**src/rtl/regfile_scoreboard.sv**
```systemverilog
// regfile_scoreboard: NREGS x DATA_W register file, two combinational read ports,
// one write-back port and a per-register busy scoreboard. Optional macro: REGFILE_BYPASS_EN.
module regfile_scoreboard #(
  parameter int DATA_W  = 16,
  parameter int ADDR_W  = 3,
  parameter bit ZERO_R0 = 1'b0
) (
  input  logic              clk,
  input  logic              reset,
  input  logic              we,
  input  logic [ADDR_W-1:0] addr_w,
  input  logic [DATA_W-1:0] data_w,
  input  logic              set_busy,
  input  logic [ADDR_W-1:0] addr_busy,
  input  logic [ADDR_W-1:0] addr_a,
  input  logic [ADDR_W-1:0] addr_b,
  output logic [DATA_W-1:0] data_a,
  output logic [DATA_W-1:0] data_b,
  output logic              busy_a,
  output logic              busy_b,
  output logic [ADDR_W:0]   pending_cnt
);
  localparam int NREGS = 2 ** ADDR_W;
  localparam int CNT_W = ADDR_W + 1;

  logic [DATA_W-1:0] regs [NREGS];
  logic [NREGS-1:0]  busy;
  logic [NREGS-1:0]  busy_next;
  logic              we_eff;
  logic              set_eff;
  logic              cnt_inc;
  logic              cnt_dec;
  logic [ADDR_W-1:0] rd_addr [2];
  logic [DATA_W-1:0] rd_data [2];
  logic [1:0]        rd_busy;

  // A hardwired-zero r0 swallows both write-backs and busy marks.
  assign we_eff  = we       && !(ZERO_R0 && (addr_w == '0));
  assign set_eff = set_busy && !(ZERO_R0 && (addr_busy == '0));

  // Retirement clears first so a same-address issue in the same cycle wins.
  always_comb begin
    busy_next = busy;
    if (we_eff)  busy_next[addr_w]    = 1'b0;
    if (set_eff) busy_next[addr_busy] = 1'b1;
  end

  assign cnt_inc = set_eff && !busy[addr_busy];
  assign cnt_dec = we_eff && busy[addr_w] && !(set_eff && (addr_busy == addr_w));

  always_ff @(posedge clk or posedge reset) begin
    if (reset) begin
      for (int i = 0; i < NREGS; i++) regs[i] <= '0;
      busy        <= '0;
      pending_cnt <= '0;
    end else begin
      if (we_eff) regs[addr_w] <= data_w;
      busy        <= busy_next;
      pending_cnt <= pending_cnt + CNT_W'(cnt_inc) - CNT_W'(cnt_dec);
    end
  end

  assign rd_addr[0] = addr_a;
  assign rd_addr[1] = addr_b;

  // Reads are forced to zero while reset is held so bypassed data cannot leak out.
  always_comb begin
    for (int p = 0; p < 2; p++) begin
      rd_data[p] = regs[rd_addr[p]];
      rd_busy[p] = busy[rd_addr[p]];
`ifdef REGFILE_BYPASS_EN
      if (we_eff && (rd_addr[p] == addr_w)) begin
        rd_data[p] = data_w;
        rd_busy[p] = set_eff && (addr_busy == rd_addr[p]);
      end
`endif
      if (reset || (ZERO_R0 && (rd_addr[p] == '0))) begin
        rd_data[p] = '0;
        rd_busy[p] = 1'b0;
      end
    end
  end

  assign data_a = rd_data[0];
  assign data_b = rd_data[1];
  assign busy_a = rd_busy[0];
  assign busy_b = rd_busy[1];

endmodule

```
**config.mk**
```make
export PLATFORM = ihp-sg13g2
export DESIGN_NAME = regfile_scoreboard
export DESIGN_NICKNAME = d
export VERILOG_FILES = /design/src/rtl/regfile_scoreboard.sv
export SDC_FILE = /design/constraint.sdc
export NUM_CORES = 1
export LEC_CHECK = 0
export BUFFER_PORTS_ARGS = -buffer_cell sg13g2_buf_2
export CAP_MARGIN = 10
export CORE_MARGIN = 22
export CORE_UTILIZATION = 50
export CTS_BUF_LIST = sg13g2_buf_8
export DETAILED_ROUTE_END_ITERATION = 10
export PLACE_DENSITY = 0.7
export SKIP_CTS_REPAIR_TIMING = 1
export SLEW_MARGIN = 40
export SYNTH_ARGS = -nofsm -noshare
export SYNTH_HDL_FRONTEND = slang
export SYNTH_SLANG_ARGS = --single-unit
```
**constraint.sdc**
```tcl
create_clock -name clk -period 4 [get_ports clk]
set_clock_uncertainty 0.05 [all_clocks]
set_input_delay 0.4 -clock clk [delete_from_list [all_inputs] [get_ports clk]]
set_output_delay 0.4 -clock clk [all_outputs]
set_load 0.03 [all_outputs]
```
**ihp-sg13g2_excerpts/config.mk**
```make
# Excerpt of ihp-sg13g2/config.mk
# The design's config.mk overrides what is set with ?=.
export DONT_USE_CELLS += \
sg13g2_lgcp_1 \
sg13g2_sighold \
sg13g2_slgcp_1 \
sg13g2_dfrbp_2
export IO_PLACER_V ?= Metal2
export IO_PLACER_H ?= Metal3
export MIN_ROUTING_LAYER    ?= Metal2
export MAX_ROUTING_LAYER    ?= Metal5
```
**ihp-sg13g2_excerpts/tech.lef**
```lef
# Excerpt of ihp-sg13g2/lef/sg13g2_tech.lef
LAYER Metal2
  TYPE ROUTING ;
  DIRECTION VERTICAL ;
  PITCH 0.48 ;
  WIDTH 0.20 ;
END Metal2
LAYER Metal3
  TYPE ROUTING ;
  DIRECTION HORIZONTAL ;
  PITCH 0.42 ;
  WIDTH 0.20 ;
END Metal3
LAYER Metal4
  TYPE ROUTING ;
  DIRECTION VERTICAL ;
  PITCH 0.48 ;
  WIDTH 0.20 ;
END Metal4
LAYER Metal5
  TYPE ROUTING ;
  DIRECTION HORIZONTAL ;
  PITCH 0.42 ;
  WIDTH 0.20 ;
END Metal5
# Excerpt of ihp-sg13g2/lef/sg13g2_stdcell.lef
SITE CoreSite
  CLASS CORE ;
  SIZE 0.48 BY 3.78 ;
END CoreSite
```
**ihp-sg13g2_excerpts/setRC.tcl**
```tcl
# Excerpt of ihp-sg13g2/setRC.tcl
# Resistance in kohm and capacitance in pF, per um of wire. Final timing uses extracted values instead.
set_layer_rc -layer Metal2 -resistance 2.53519E-03 -capacitance 1.69121E-04
set_layer_rc -layer Metal3 -resistance 1.54329E-03 -capacitance 1.82832E-04
set_layer_rc -layer Metal4 -resistance 6.31424E-04 -capacitance 1.66454E-04
set_layer_rc -layer Metal5 -resistance 6.84051E-04 -capacitance 8.57431E-05
set_wire_rc -signal -resistance 2.07259E-03 -capacitance 1.73072E-04
set_wire_rc -clock -resistance 2.48603E-03 -capacitance 1.44812E-04
```
**ihp-sg13g2_excerpts/cells.lib**
```liberty
/* An excerpt, not the whole library; the values are those that the flow read. It holds, for a
   selection of cell families, the type with the most instances after synthesis (run 1). Some cells
   of the worst setup path after synthesis (run 1) are included. Some of that path's arcs have their
   delay table, in full. Where several tables fit an arc's edges, the slowest sets its delay; tables
   that set no delay on this path are left out. Everything else is left out. */
/* ihp-sg13g2/lib/sg13g2_stdcell_typ_1p20V_25C.lib */
library (sg13g2_stdcell_typ_1p20V_25C) {
  delay_model : table_lookup;
  capacitive_load_unit (1,pf);
  leakage_power_unit : "1pW";
  time_unit : "1ns";
  voltage_unit : "1V";
  input_threshold_pct_fall : 50;
  input_threshold_pct_rise : 50;
  nom_temperature : 25;
  nom_voltage : 1.2;
  output_threshold_pct_fall : 50;
  output_threshold_pct_rise : 50;
  slew_lower_threshold_pct_fall : 20;
  slew_lower_threshold_pct_rise : 20;
  slew_upper_threshold_pct_fall : 80;
  slew_upper_threshold_pct_rise : 80;
  operating_conditions (sg13g2_stdcell_typ_1p20V_25C) {
    process : 1;
    temperature : 25;
    voltage : 1.2;
  }
  lu_table_template (TIMING_DELAY_7x7ds1) {
    variable_1 : input_net_transition;
    variable_2 : total_output_net_capacitance;
  }
  cell (sg13g2_a21oi_1) {
    area : 9.072;
    cell_leakage_power : 114.477;
    pin (Y) {
      direction : "output";
      function : "!((A1*A2)+B1)";
      timing () {
        related_pin : "A2";
        timing_sense : negative_unate;
        timing_type : combinational;
        cell_rise (TIMING_DELAY_7x7ds1) {
          index_1 ("0.0186, 0.0966, 0.174, 0.3294, 0.6408, 1.263, 2.5074");
          index_2 ("0.001, 0.0234, 0.039, 0.0648, 0.108, 0.18, 0.3");
          values ( \
            "0.0549455, 0.186451, 0.276798, 0.42621, 0.675843, 1.09195, 1.7847", \
            "0.0831245, 0.219637, 0.310125, 0.459486, 0.709508, 1.12567, 1.81979", \
            "0.100136, 0.247476, 0.338835, 0.488364, 0.738427, 1.15533, 1.84734", \
            "0.12236, 0.296557, 0.393826, 0.546295, 0.796906, 1.21322, 1.90683", \
            "0.149599, 0.375366, 0.487611, 0.654506, 0.914106, 1.33362, 2.02739", \
            "0.180584, 0.486707, 0.627909, 0.826543, 1.11728, 1.56075, 2.26428", \
            "0.221985, 0.635455, 0.826465, 1.08257, 1.43728, 1.94731, 2.70578" \
          );
        }
      }
    }
    pin (A1) {
      direction : "input";
      capacitance : 0.00301392;
    }
    pin (A2) {
      direction : "input";
      capacitance : 0.00304949;
    }
    pin (B1) {
      direction : "input";
      capacitance : 0.00287829;
    }
  }
  cell (sg13g2_buf_2) {
    area : 9.072;
    pin (X) {
      direction : "output";
      function : "A";
      timing () {
        related_pin : "A";
        timing_sense : positive_unate;
        timing_type : combinational;
        cell_rise (TIMING_DELAY_7x7ds1) {
          index_1 ("0.0186, 0.0966, 0.174, 0.3294, 0.6408, 1.263, 2.5074");
          index_2 ("0.001, 0.0468, 0.078, 0.1296, 0.216, 0.36, 0.6");
          values ( \
            "0.0560683, 0.126202, 0.169967, 0.241918, 0.362315, 0.562233, 0.895548", \
            "0.0935084, 0.164723, 0.20844, 0.280341, 0.400506, 0.601202, 0.934418", \
            "0.117733, 0.190429, 0.234213, 0.306203, 0.42641, 0.626761, 0.960431", \
            "0.152792, 0.229717, 0.272788, 0.344359, 0.46425, 0.664215, 0.997503", \
            "0.200937, 0.287749, 0.330368, 0.401223, 0.520785, 0.719891, 1.05289", \
            "0.26609, 0.368462, 0.411913, 0.48229, 0.601108, 0.800279, 1.13212", \
            "0.354724, 0.48041, 0.528316, 0.600564, 0.719995, 0.917843, 1.24889" \
          );
        }
      }
    }
    pin (A) {
      direction : "input";
      capacitance : 0.00261926;
    }
  }
  cell (sg13g2_dfrbpq_1) {
    area : 48.9888;
    cell_leakage_power : 510.516;
    pin (Q) {
      direction : "output";
      function : "IQ";
    }
    pin (CLK) {
      direction : "input";
      capacitance : 0.00276968;
    }
    pin (D) {
      direction : "input";
      capacitance : 0.00141962;
    }
    pin (RESET_B) {
      direction : "input";
      capacitance : 0.00508666;
    }
    ff (IQ,IQN) {
      clear : "RESET_B'";
      clocked_on : "CLK";
      next_state : "D";
    }
  }
  cell (sg13g2_mux2_1) {
    area : 18.144;
    cell_leakage_power : 246.339;
    pin (X) {
      direction : "output";
      function : "(!S*A0)+(S*A1)";
    }
    pin (A0) {
      direction : "input";
      capacitance : 0.00278055;
    }
    pin (A1) {
      direction : "input";
      capacitance : 0.00288461;
    }
    pin (S) {
      direction : "input";
      capacitance : 0.00505031;
    }
  }
  cell (sg13g2_mux4_1) {
    area : 38.1024;
    pin (X) {
      direction : "output";
      function : "(A0*(!S0*!S1))+(A1*(S0*!S1))+(A2*(!S0*S1))+(A3*(S0*S1))";
      timing () {
        related_pin : "S0";
        timing_sense : positive_unate;
        timing_type : combinational;
        when : "(!A2 * A3 * S1)";
        cell_rise (TIMING_DELAY_7x7ds1) {
          index_1 ("0.0186, 0.0966, 0.174, 0.3294, 0.6408, 1.263, 2.5074");
          index_2 ("0.001, 0.0234, 0.039, 0.0648, 0.108, 0.18, 0.3");
          values ( \
            "0.120473, 0.201212, 0.245938, 0.31833, 0.438591, 0.638412, 0.971346", \
            "0.158619, 0.239544, 0.284612, 0.357111, 0.477384, 0.677227, 1.01079", \
            "0.187564, 0.270084, 0.315357, 0.387927, 0.508186, 0.708321, 1.04138", \
            "0.230923, 0.317411, 0.362997, 0.435976, 0.556406, 0.756398, 1.08933", \
            "0.294302, 0.388551, 0.435374, 0.508506, 0.629241, 0.828878, 1.16201", \
            "0.379656, 0.490892, 0.539744, 0.613962, 0.734719, 0.93428, 1.26718", \
            "0.489721, 0.62756, 0.683652, 0.761491, 0.883191, 1.08307, 1.41562" \
          );
        }
      }
    }
    pin (A0) {
      direction : "input";
      capacitance : 0.0027824;
    }
    pin (A1) {
      direction : "input";
      capacitance : 0.00275974;
    }
    pin (A2) {
      direction : "input";
      capacitance : 0.00278105;
    }
    pin (A3) {
      direction : "input";
      capacitance : 0.00284281;
    }
    pin (S0) {
      direction : "input";
      capacitance : 0.00824878;
    }
    pin (S1) {
      direction : "input";
      capacitance : 0.00501805;
    }
  }
  cell (sg13g2_nand2_1) {
    area : 7.2576;
    cell_leakage_power : 81.2456;
    pin (Y) {
      direction : "output";
      function : "!(A*B)";
    }
    pin (A) {
      direction : "input";
      capacitance : 0.00288593;
    }
    pin (B) {
      direction : "input";
      capacitance : 0.00297812;
    }
  }
}
```
# Cells and area after synthesis (run 1), for the excerpt's cell types
[synth_cell_usage]
columns = ["lib_cell", "count", "area_um2"]
rows = [
  ["dfrbpq_1", 140, 6858.4],
  ["mux2_1", 131, 2376.9],
  ["mux4_1", 68, 2591.0],
  ["nand2_1", 45, 326.6],
  ["a21oi_1", 36, 326.6],
  ["buf_2", 27, 244.9],
  ["types not in the excerpt (23)", 143, 1458.7],
  ["all cells", 590, 14183.1],
]

# Slew, load and delay along the worst setup path after synthesis (run 1)
# OpenSTA, ideal clock, no wires.
[synth_path_start]
path_kind = "input port to output port"
input_arrival_ns = 0.4000
[synth_path_arcs]
columns = ["lib_cell", "pins", "edges", "input_slew_ns", "fanout", "load_pF", "arc_delay_ns", "out_arrival_ns"]
rows = [
  ["buf_2", "A -> X", "rise -> rise", 0.0000, 7, 0.0473, 0.1177, 0.5177],
  ["buf_2", "A -> X", "rise -> rise", 0.1051, 10, 0.0983, 0.2396, 0.7573],
  ["mux4_1", "S0 -> X", "rise -> rise", 0.2083, 1, 0.0031, 0.2051, 0.9624],
  ["nand2b_1", "B -> Y", "rise -> fall", 0.0393, 1, 0.0030, 0.0528, 1.0152],
  ["a21oi_1", "A2 -> Y", "fall -> rise", 0.0351, 1, 0.0300, 0.2317, 1.2469],
]
[synth_capture]
t_arrival_ns = 1.2469
required_time_ns = 3.5500
path_slack_ns = 2.3031

==> flow_metrics.env, run 1 <==
export IMPL_p_leak_nw=879.2
export IMPL_num_io_pins=70
export IMPL_dp_hpwl_um=19640
export IMPL_drv_fanout=1
export IMPL_worst_pin_slew_ns=0.5717
export IMPL_total_power_mw=4.521
export IMPL_htree_levels=5
export IMPL_clockBufferDepth=3
export IMPL_wl_per_cell_um=37.72
export IMPL_grt_max_degree=17
export IMPL_worst_ep_arrival_time_ns=1.83
export IMPL_fin_crit_ns=2.285
export IMPL_endpoint="data_a[8]"
export IMPL_final_nets=747
export IMPL_n_tap_cell=0
export IMPL_cts_tree="done"
export IMPL_syn_num_nets=622
export IMPL_routed_wirelength_um=27350
export IMPL_vdd_ir_drop_worst_mv=3.061
export IMPL_fp_row_count=44
export IMPL_core_area_mm2=0.02794
export IMPL_clock_sinks=140
export IMPL_final_cell_mix="140 x dfrbpq_1, 131 x mux2_1, 72 x buf_1"
export IMPL_drtIter0Drc=254
export IMPL_synth_area_mm2=0.01418
export IMPL_hold_path_class="flop to flop"
export IMPL_layout_drive_gt1_share_pct=17.24
export IMPL_finalHoldViolCount=0
export IMPL_initial_core_util_pct=50.76
export IMPL_maxCapViolCount=0
export IMPL_path_class="input pin to output port"
export IMPL_yosysSeqAreaShare_pct=48.36
export IMPL_status="finished with violations"
export IMPL_vias=5259
export IMPL_gr_total_overflow=0
export IMPL_syn_inst=590
export IMPL_drc=0
export IMPL_critPathLaunchType="input pin"
export IMPL_dpl_instance_area_mm2=0.01467
export IMPL_grt_pass1_vias=5615
export IMPL_insertion_delay_ns=0.30
export IMPL_dp_cells=664
export IMPL_setup_tns_ns=0
export IMPL_synth_avg_cell_area_um2=24.04
export IMPL_fin_crit_sh_pct=57.12
export IMPL_ff2ff_setup_slack_ns=2.69
export IMPL_grt_pass1_wl_um=41570
export IMPL_ys_seq_elements=140
export IMPL_die_w_um=212.4
export IMPL_die_h_um=212.4
export IMPL_die_area_mm2=0.04512
export IMPL_via_per_inst=7.254
export IMPL_mostFrequentLayoutCell="dfrbpq_1"
export IMPL_powerDensity_mw_per_mm2=284.5
export IMPL_cts_root_buf="buf_8"
export IMPL_yosysWarnings=1
export IMPL_final_cells=725
export IMPL_slew_violations=0
export IMPL_grt_setup_unrepaired="no"
export IMPL_clkTransAtPathRegs_ns=0.03
export IMPL_critical_path_required_ns=3.55
export IMPL_path_max_fanout=8
export IMPL_diodes=0
export IMPL_synth_flop_cell="dfrbpq_1"
export IMPL_antenna_found_initial=0
export IMPL_setup_violations=0
export IMPL_hold_ws_ns=0.2370
export IMPL_port_buffers=69
export IMPL_globalRouteTotalUtil_pct=8.122
export IMPL_drt_antenna_violating_nets=0
export IMPL_final_cell_area_mm2=0.01589
export IMPL_cp_end_kind="output port"
export IMPL_fmax_mhz=437.6
export IMPL_startpoint="addr_a[2]"
export IMPL_cts_made_buffers=49
export IMPL_yosysUniqueCellTypes=29
export IMPL_place_congestion=0.4998
export IMPL_r2r_end="pending_cnt[3]"
export IMPL_violations="max-fanout violations"
export IMPL_rr_worst_depth=6
export IMPL_max_slew_margin_pct=77.20
export IMPL_syn_to_final_growth_pct=12.03
export IMPL_dr_pass1_iters=4
export IMPL_reg2reg_from="busy[5]"
## layout make-up
cell class | instances | area, um2
repair buffers | 141 | 1149
flip-flops and latches | 140 | 6858
clock inverters | 12 | 65.32
inverters | 5 | 27.22
fillers | 1376 | 12050
multi-input cells | 378 | 6633
clock buffers | 49 | 1156
## critical path: stages
cell and delay [ns]:
buf_2 0.15, buf_1 0.27, buf_1 0.30, buf_1 0.27, mux4_1 0.15, nand2_1 0.06
a21oi_1 0.09, buf_2 0.14
## report_power, final
group | switching [mW] | internal, mW | total (mW)
Sequential | 0.169 | 2.29 | 2.46
Clock | 0.468 | 0.904 | 1.37
Combinational | 0.292 | 0.400 | 0.692
## registers in the layout, summed over array words and instances (netlist names)
register / flops
busy: 8
pending_cnt: 4
regs: 128
## cells by family (layout without fill, tap and decap cells)
kind of cell    Yosys count  count (layout)  synth area share, %
flops                   140             140                48.36
buf+inv                  72             207                4.874
xor+xnor                  8               8               0.8187
simple gates            117             117                7.138
mux                     201             201                35.31
compound gates           52              52                3.505
## per-stage QoR
stage          setup slack, ns  utilization, %
4_1_cts                  1.715           56.86
5_1_grt                  1.609           56.86
2_1_floorplan           0.6672               -
6_report                 1.715           56.86
3_5_place_dp             1.731           52.49
3_3_place_gp             1.745           52.49
## per-layer routing
layer   wire length, um  vias up  GRT usage [%]  part of all wire (%)
Metal5                9        -              0                 0.033
Metal4              701        2        0.05932                   2.6
Metal3            12280      114          13.02                    45
Metal2            14360     2524          20.22                    52
Metal1                -     2619              -                     -
## worst min-delay path by stage
stage / from / end / slack [ns] / cells after the start
5_1_grt: pending_cnt[3] / pending_cnt[3] / 0.26 / 1
4_1_cts: pending_cnt[3] / pending_cnt[3] / 0.24 / 1
2_1_floorplan: busy[4] / busy[4] / 0.24 / 2
6_report: pending_cnt[3] / pending_cnt[3] / 0.24 / 1
3_3_place_gp: pending_cnt[3] / pending_cnt[3] / 0.22 / 1
3_5_place_dp: pending_cnt[3] / pending_cnt[3] / 0.22 / 1
## cells in the mapped netlist (2+ instances only)
library cell    n  share of area (%)
inv_1           5               0.19
o21ai_1        10               0.64
nor3_1          7               0.45
a221oi_1        3               0.31
mux2_1        131                 17
xnor2_1         8               0.82
a21o_1          2               0.18
buf_1          32                1.6
nand2b_2        2               0.20
a21oi_1        36                2.3
buf_4           5               0.51
nand2b_1       44                2.8
buf_16          2               0.64
dfrbpq_1      140                 48
nor2_1          5               0.26
nand2_1        45                2.3
mux4_1         68                 18
buf_2          27                1.7
nor2b_1         6               0.38
mux2_2          2               0.28
or2_2           2               0.15
(Power assumes the default switching activity.)
==> run 2: changes to the inputs <==
Settings changed: PLACE_DENSITY 0.7 to 0.73.
Clock period 4 ns to 1.9 ns, I/O delays scaled along.
==> run 2 against run 1 <==
Net effect:
- the flow still finishes with violations (max-fanout violations)
- sequential power grew 110%
- die area is the same
- non-clock buffer count grew 9
- global-route usage grew 0.16 points
- power grew 110%
- sequential share of layout area shrank 0.34 points
- worst setup slack lost 1.3 ns
- register-to-register slack lost 2.1 ns
- largest power group unchanged
==> flow_metrics.env, run 2 (same netlist as run 1, synthesis figures left out) <==
export IMPL_status="finished with violations"
export IMPL_violations="max-fanout violations"
export IMPL_core_area_mm2=0.02794
export IMPL_cts_root_buf="buf_8"
export IMPL_cp_end_kind="output port"
export IMPL_clock_sinks=140
export IMPL_htree_levels=5
export IMPL_drt_antenna_violating_nets=0
export IMPL_layout_drive_gt1_share_pct=19.48
export IMPL_total_power_mw=9.540
export IMPL_final_nets=756
export IMPL_die_w_um=212.4
export IMPL_cts_tree="done"
export IMPL_path_class="input pin to output port"
export IMPL_dpl_worst_slack_ns=0.4085
export IMPL_slowest_stage="buf_2"
export IMPL_mostFrequentLayoutCell="dfrbpq_1"
export IMPL_place_congestion=0.5061
export IMPL_grt_max_degree=17
export IMPL_finalHoldViolCount=0
export IMPL_drv_fanout=1
export IMPL_initial_core_util_pct=50.76
export IMPL_powerDensity_mw_per_mm2=595.6
export IMPL_slew_violations=0
export IMPL_gr_total_overflow=0
export IMPL_max_slew_margin_pct=86.05
export IMPL_largest_reg_flops=128
export IMPL_cpPeakStageDelay_ns=0.21
export IMPL_p_leak_nw=872.1
export IMPL_die_h_um=212.4
export IMPL_critPathTopFamily="buffers and inverters"
export IMPL_via_per_inst=7.266
export IMPL_ff2ff_setup_slack_ns=0.60
export IMPL_cpMostUsedCell="buf_2"
export IMPL_die_area_mm2=0.04512
export IMPL_num_io_pins=70
export IMPL_worst_ep_arrival_time_ns=1.23
export IMPL_drtIter0Drc=377
export IMPL_final_cells=734
export IMPL_fin_crit_ns=1.471
export IMPL_globalRouteTotalUtil_pct=8.280
export IMPL_critPathLaunchType="input pin"
export IMPL_final_cell_area_mm2=0.01602
export IMPL_clockBufferDepth=3
export IMPL_routed_wirelength_um=27660
export IMPL_vdd_ir_drop_worst_mv=5.399
export IMPL_clkTransAtPathRegs_ns=0.03
export IMPL_fin_crit_sh_pct=77.40
export IMPL_cts_made_buffers=49
export IMPL_path_cells="buf_2 -> buf_2 -> buf_2 -> mux4_1 -> nand2b_1 -> a21oi_1 -> buf_2"
export IMPL_syn_to_final_growth_pct=12.92
export IMPL_dp_hpwl_um=20320
export IMPL_path_max_fanout=8
export IMPL_setup_tns_ns=0
export IMPL_insertion_delay_ns=0.31
export IMPL_fin_util_pct=57.32
export IMPL_grt_pass1_vias=5582
export IMPL_vias=5333
export IMPL_hold_path_class="input pin to flop"
export IMPL_worst_pin_slew_ns=0.3499
export IMPL_rr_worst_depth=6
export IMPL_wl_per_cell_um=37.68
export IMPL_grt_setup_unrepaired="no"
export IMPL_drc=0
export IMPL_endpoint="data_a[9]"
export IMPL_dp_cells=673
export IMPL_hold_ws_ns=0.08072
export IMPL_grt_pass1_wl_um=42330
export IMPL_startpoint="addr_a[2]"
export IMPL_cp_depth=7
export IMPL_antenna_found_initial=0
export IMPL_final_cell_mix="140 x dfrbpq_1, 131 x mux2_1, 83 x buf_2"
export IMPL_fp_row_count=44
export IMPL_fin_ws_ns=0.4293
export IMPL_fmax_mhz=680.0
export IMPL_setup_violations=0
export IMPL_dr_pass1_iters=4
export IMPL_maxCapViolCount=0
export IMPL_diodes=0
export IMPL_n_tap_cell=0
export IMPL_crit_buf_inv=4
export IMPL_reg2reg_from="busy[5]"
export IMPL_largest_register="regs"
export IMPL_port_buffers=69
export IMPL_dpl_instance_area_mm2=0.01479
export IMPL_r2r_end="pending_cnt[3]"
export IMPL_critical_path_required_ns=1.66
export IMPL_reg_top3="regs x128, busy x8, pending_cnt x4"
## run 2: cell types whose count changed in the layout (fill, tap and decap cells not counted)
cell,before,now
buf_1,72,64
buf_2,69,83
buf_8,49,50
buf_4,0,2
inv_1,17,16
inv_4,0,1
## run 2: cell type report
| cell class | count | area, um2 |
|---|---|---|
| clock buffers | 49 | 1156 |
| clock inverters | 12 | 65.32 |
| fillers | 1367 | 11930 |
| inverters | 5 | 32.66 |
| multi-input cells | 378 | 6633 |
| flip-flops and latches | 140 | 6858 |
| repair buffers | 150 | 1270 |
## run 2: routing by layer
| metal | vias to the layer above | routed length [um] | GRT usage [%] |
|---|---|---|---|
| Metal2 | 2584 | 15040 | 20.96 |
| Metal4 | 0 | 660 | 0.1582 |
| Metal5 | - | 0 | 0 |
| Metal1 | 2625 | - | - |
| Metal3 | 124 | 11950 | 12.93 |
## run 2: worst min-delay path by stage
stage,cells after the start,end,startpoint,slack (ns)
after global routing,3,busy[5],set_busy,0.06
after detailed placement,1,pending_cnt[3],pending_cnt[3],0.22
after global placement,1,pending_cnt[3],pending_cnt[3],0.22
final,3,busy[5],set_busy,0.08
after CTS,3,busy[5],set_busy,0.06
after floorplan,2,busy[4],busy[4],0.24
## run 2: tightest hold or removal path, cell delays in order
cell      delay [ns]
buf_2           0.09
nand2b_2        0.06
o21ai_1         0.06
## run 2: power breakdown
part	internal, mW	switching (mW)
clock	1.90	1.01
sequential	4.82	0.346
combinational	0.848	0.617
==> run 3: changes to the inputs <==
Settings changed: PLACE_DENSITY 0.73 to 0.7.
Clock period 1.9 ns to 1.4 ns, I/O delays scaled along.
==> run 3 against run 2 <==
Net effect:
- die area is the same
- hold slack lost 0.047 ns
- combinational power rose by 39%
- largest cell class unchanged
- the run still ends with max-fanout violations unresolved
- non-clock buffer count grew 5
==> flow_metrics.env, run 3 (same netlist as run 1, synthesis figures left out) <==
export IMPL_core_area_mm2=0.02794
export IMPL_gr_total_overflow=0
export IMPL_vias=5266
export IMPL_n_tap_cell=0
export IMPL_drv_fanout=1
export IMPL_grt_use_metal4_pct=0.1483
export IMPL_die_area_mm2=0.04512
export IMPL_grt_use_metal2_pct=20.38
export IMPL_critPathLaunchType="flop"
export IMPL_final_nets=761
export IMPL_globalRouteTotalUtil_pct=8.120
export IMPL_grt_pass1_wl_um=42030
export IMPL_drtIter0Drc=339
export IMPL_clock_sinks=140
export IMPL_clkTransAtPathRegs_ns=0.03
export IMPL_worst_pin_slew_ns=0.2841
export IMPL_worst_ep_arrival_time_ns=1.41
export IMPL_routed_wirelength_um=27430
export IMPL_dp_hpwl_um=20190
export IMPL_path_cells="nand2b_2 -> o21ai_1 -> a221oi_1 -> a21oi_1 -> mux2_1 -> xnor2_1"
export IMPL_nFillCells=1385
export IMPL_fin_crit_ns=1.278
export IMPL_slew_violations=0
export IMPL_htree_levels=5
export IMPL_via_per_inst=7.126
export IMPL_layout_drive_gt1_share_pct=21.79
export IMPL_violations="max-fanout violations"
export IMPL_path_class="flop to flop"
export IMPL_powerDensity_mw_per_mm2=792.3
export IMPL_seq_area_mm2=0.006858
export IMPL_insertion_delay_ns=0.30
export IMPL_grt_max_degree=17
export IMPL_finalHoldViolCount=0
export IMPL_path_max_fanout=5
export IMPL_reg_top3="regs x128, busy x8, pending_cnt x4"
export IMPL_grt_setup_unrepaired="no"
export IMPL_slowest_stage="a221oi_1"
export IMPL_fin_crit_sh_pct=91.32
export IMPL_num_io_pins=70
export IMPL_initial_core_util_pct=50.76
export IMPL_cts_made_buffers=49
export IMPL_grt_pass1_vias=5727
export IMPL_drt_antenna_violating_nets=0
export IMPL_dr_pass1_iters=4
export IMPL_antenna_found_initial=0
export IMPL_p_leak_nw=856.8
export IMPL_die_w_um=212.4
export IMPL_port_buffers=69
export IMPL_place_congestion=0.5053
export IMPL_multi_input_area_mm2=0.006633
export IMPL_largest_reg_flops=128
export IMPL_mostFrequentLayoutCell="dfrbpq_1"
export IMPL_status="finished with violations"
export IMPL_die_h_um=212.4
export IMPL_vdd_ir_drop_worst_mv=8.188
export IMPL_final_cell_mix="140 x dfrbpq_1, 131 x mux2_1, 81 x buf_2"
export IMPL_drc=0
export IMPL_top_usage_layer="Metal2"
export IMPL_maxCapViolCount=0
export IMPL_clockBufferDepth=3
export IMPL_cts_tree="done"
export IMPL_fp_row_count=44
export IMPL_cts_root_buf="buf_8"
export IMPL_cp_end_kind="flop"
export IMPL_hold_path_class="input pin to flop"
export IMPL_max_slew_margin_pct=88.67
export IMPL_critical_path_required_ns=1.53
export IMPL_cpPeakStageDelay_ns=0.27
export IMPL_fmax_mhz=782.2
export IMPL_diodes=0
export IMPL_setup_violations=0
export IMPL_setup_tns_ns=0
export IMPL_wl_per_cell_um=37.12
export IMPL_largest_register="regs"
export IMPL_grt_util_metal3_pct=12.83
export IMPL_fin_util_pct=58.49
export IMPL_syn_to_final_growth_pct=15.22
==> run 3: cell count changes in the layout (fill, tap and decap cells not counted) <==
cell and change:
buf_16 +1, buf_2 -2, buf_1 -13, buf_4 +6
buf_8 +13
==> run 3: layout make-up <==
cell class                 instances  share of cell area (%)
inverter                           5                  0.1998
timing repair buffer             155                   9.770
multi-input combinational        378                   40.59
clock inverter                    12                  0.3997
sequential                       140                   41.97
clock buffer                      49                   7.072
==> run 3: through the flow <==
step | area, um2 | cells | setup WS, ns | hold slack [ns] | power, mW
floorplan | 14190 | 590 | 0.07220 | 0.2389 | 8.455
global route | 16340 | 739 | 0.009356 | 0.01129 | 13.38
detailed placement | 15120 | 678 | 0.1190 | 0.2250 | 9.071
global placement | 15120 | 678 | 0.1555 | 0.2255 | 8.978
finish | 16340 | 739 | 0.1215 | 0.03414 | 12.95
CTS | 16340 | 739 | 0.1183 | 0.005068 | 12.97
==> run 3: per-layer routing <==
layer,part of all wire [%],routed length [um],up-vias
Metal1,-,-,2635
Metal5,0,0,-
Metal4,2.5,674,0
Metal2,53,14660,2527
Metal3,44,12100,104
==> run 3: final timing paths <==
| path | slack (ns) | cells past startpoint | from | end |
|---|---|---|---|---|
| min reg2reg | 0.24 | 1 | pending_cnt[3] | pending_cnt[3] |
| min in group asynchronous | 0.19 | 3 | reset | regs[15] |
| min | 0.03 | 2 | data_w[1] | regs[17] |
| max in group asynchronous | 0.71 | 4 | reset | regs[3] |
| max reg2reg | 0.12 | 6 | busy[5] | pending_cnt[1] |
| max | 0.12 | 6 | busy[5] | pending_cnt[1] |
==> run 3: worst max-delay path, delay by kind of cell, from the launching register on <==
kind / cells / cell delay [ns]
XOR/XNOR: 1 / 0.10
AO/OA/AOI/OAI: 3 / 0.51
flip-flops: 1 / 0.23
multiplexers: 1 / 0.15
AND/OR/NAND/NOR: 1 / 0.12
==> run 3: report_power, final <==
| part | switching, mW | internal [mW] |
|---|---|---|
| combinational | 0.845 | 1.18 |
| clock | 1.33 | 2.58 |
| sequential | 0.474 | 6.54 |
| total | 2.65 | 10.3 |
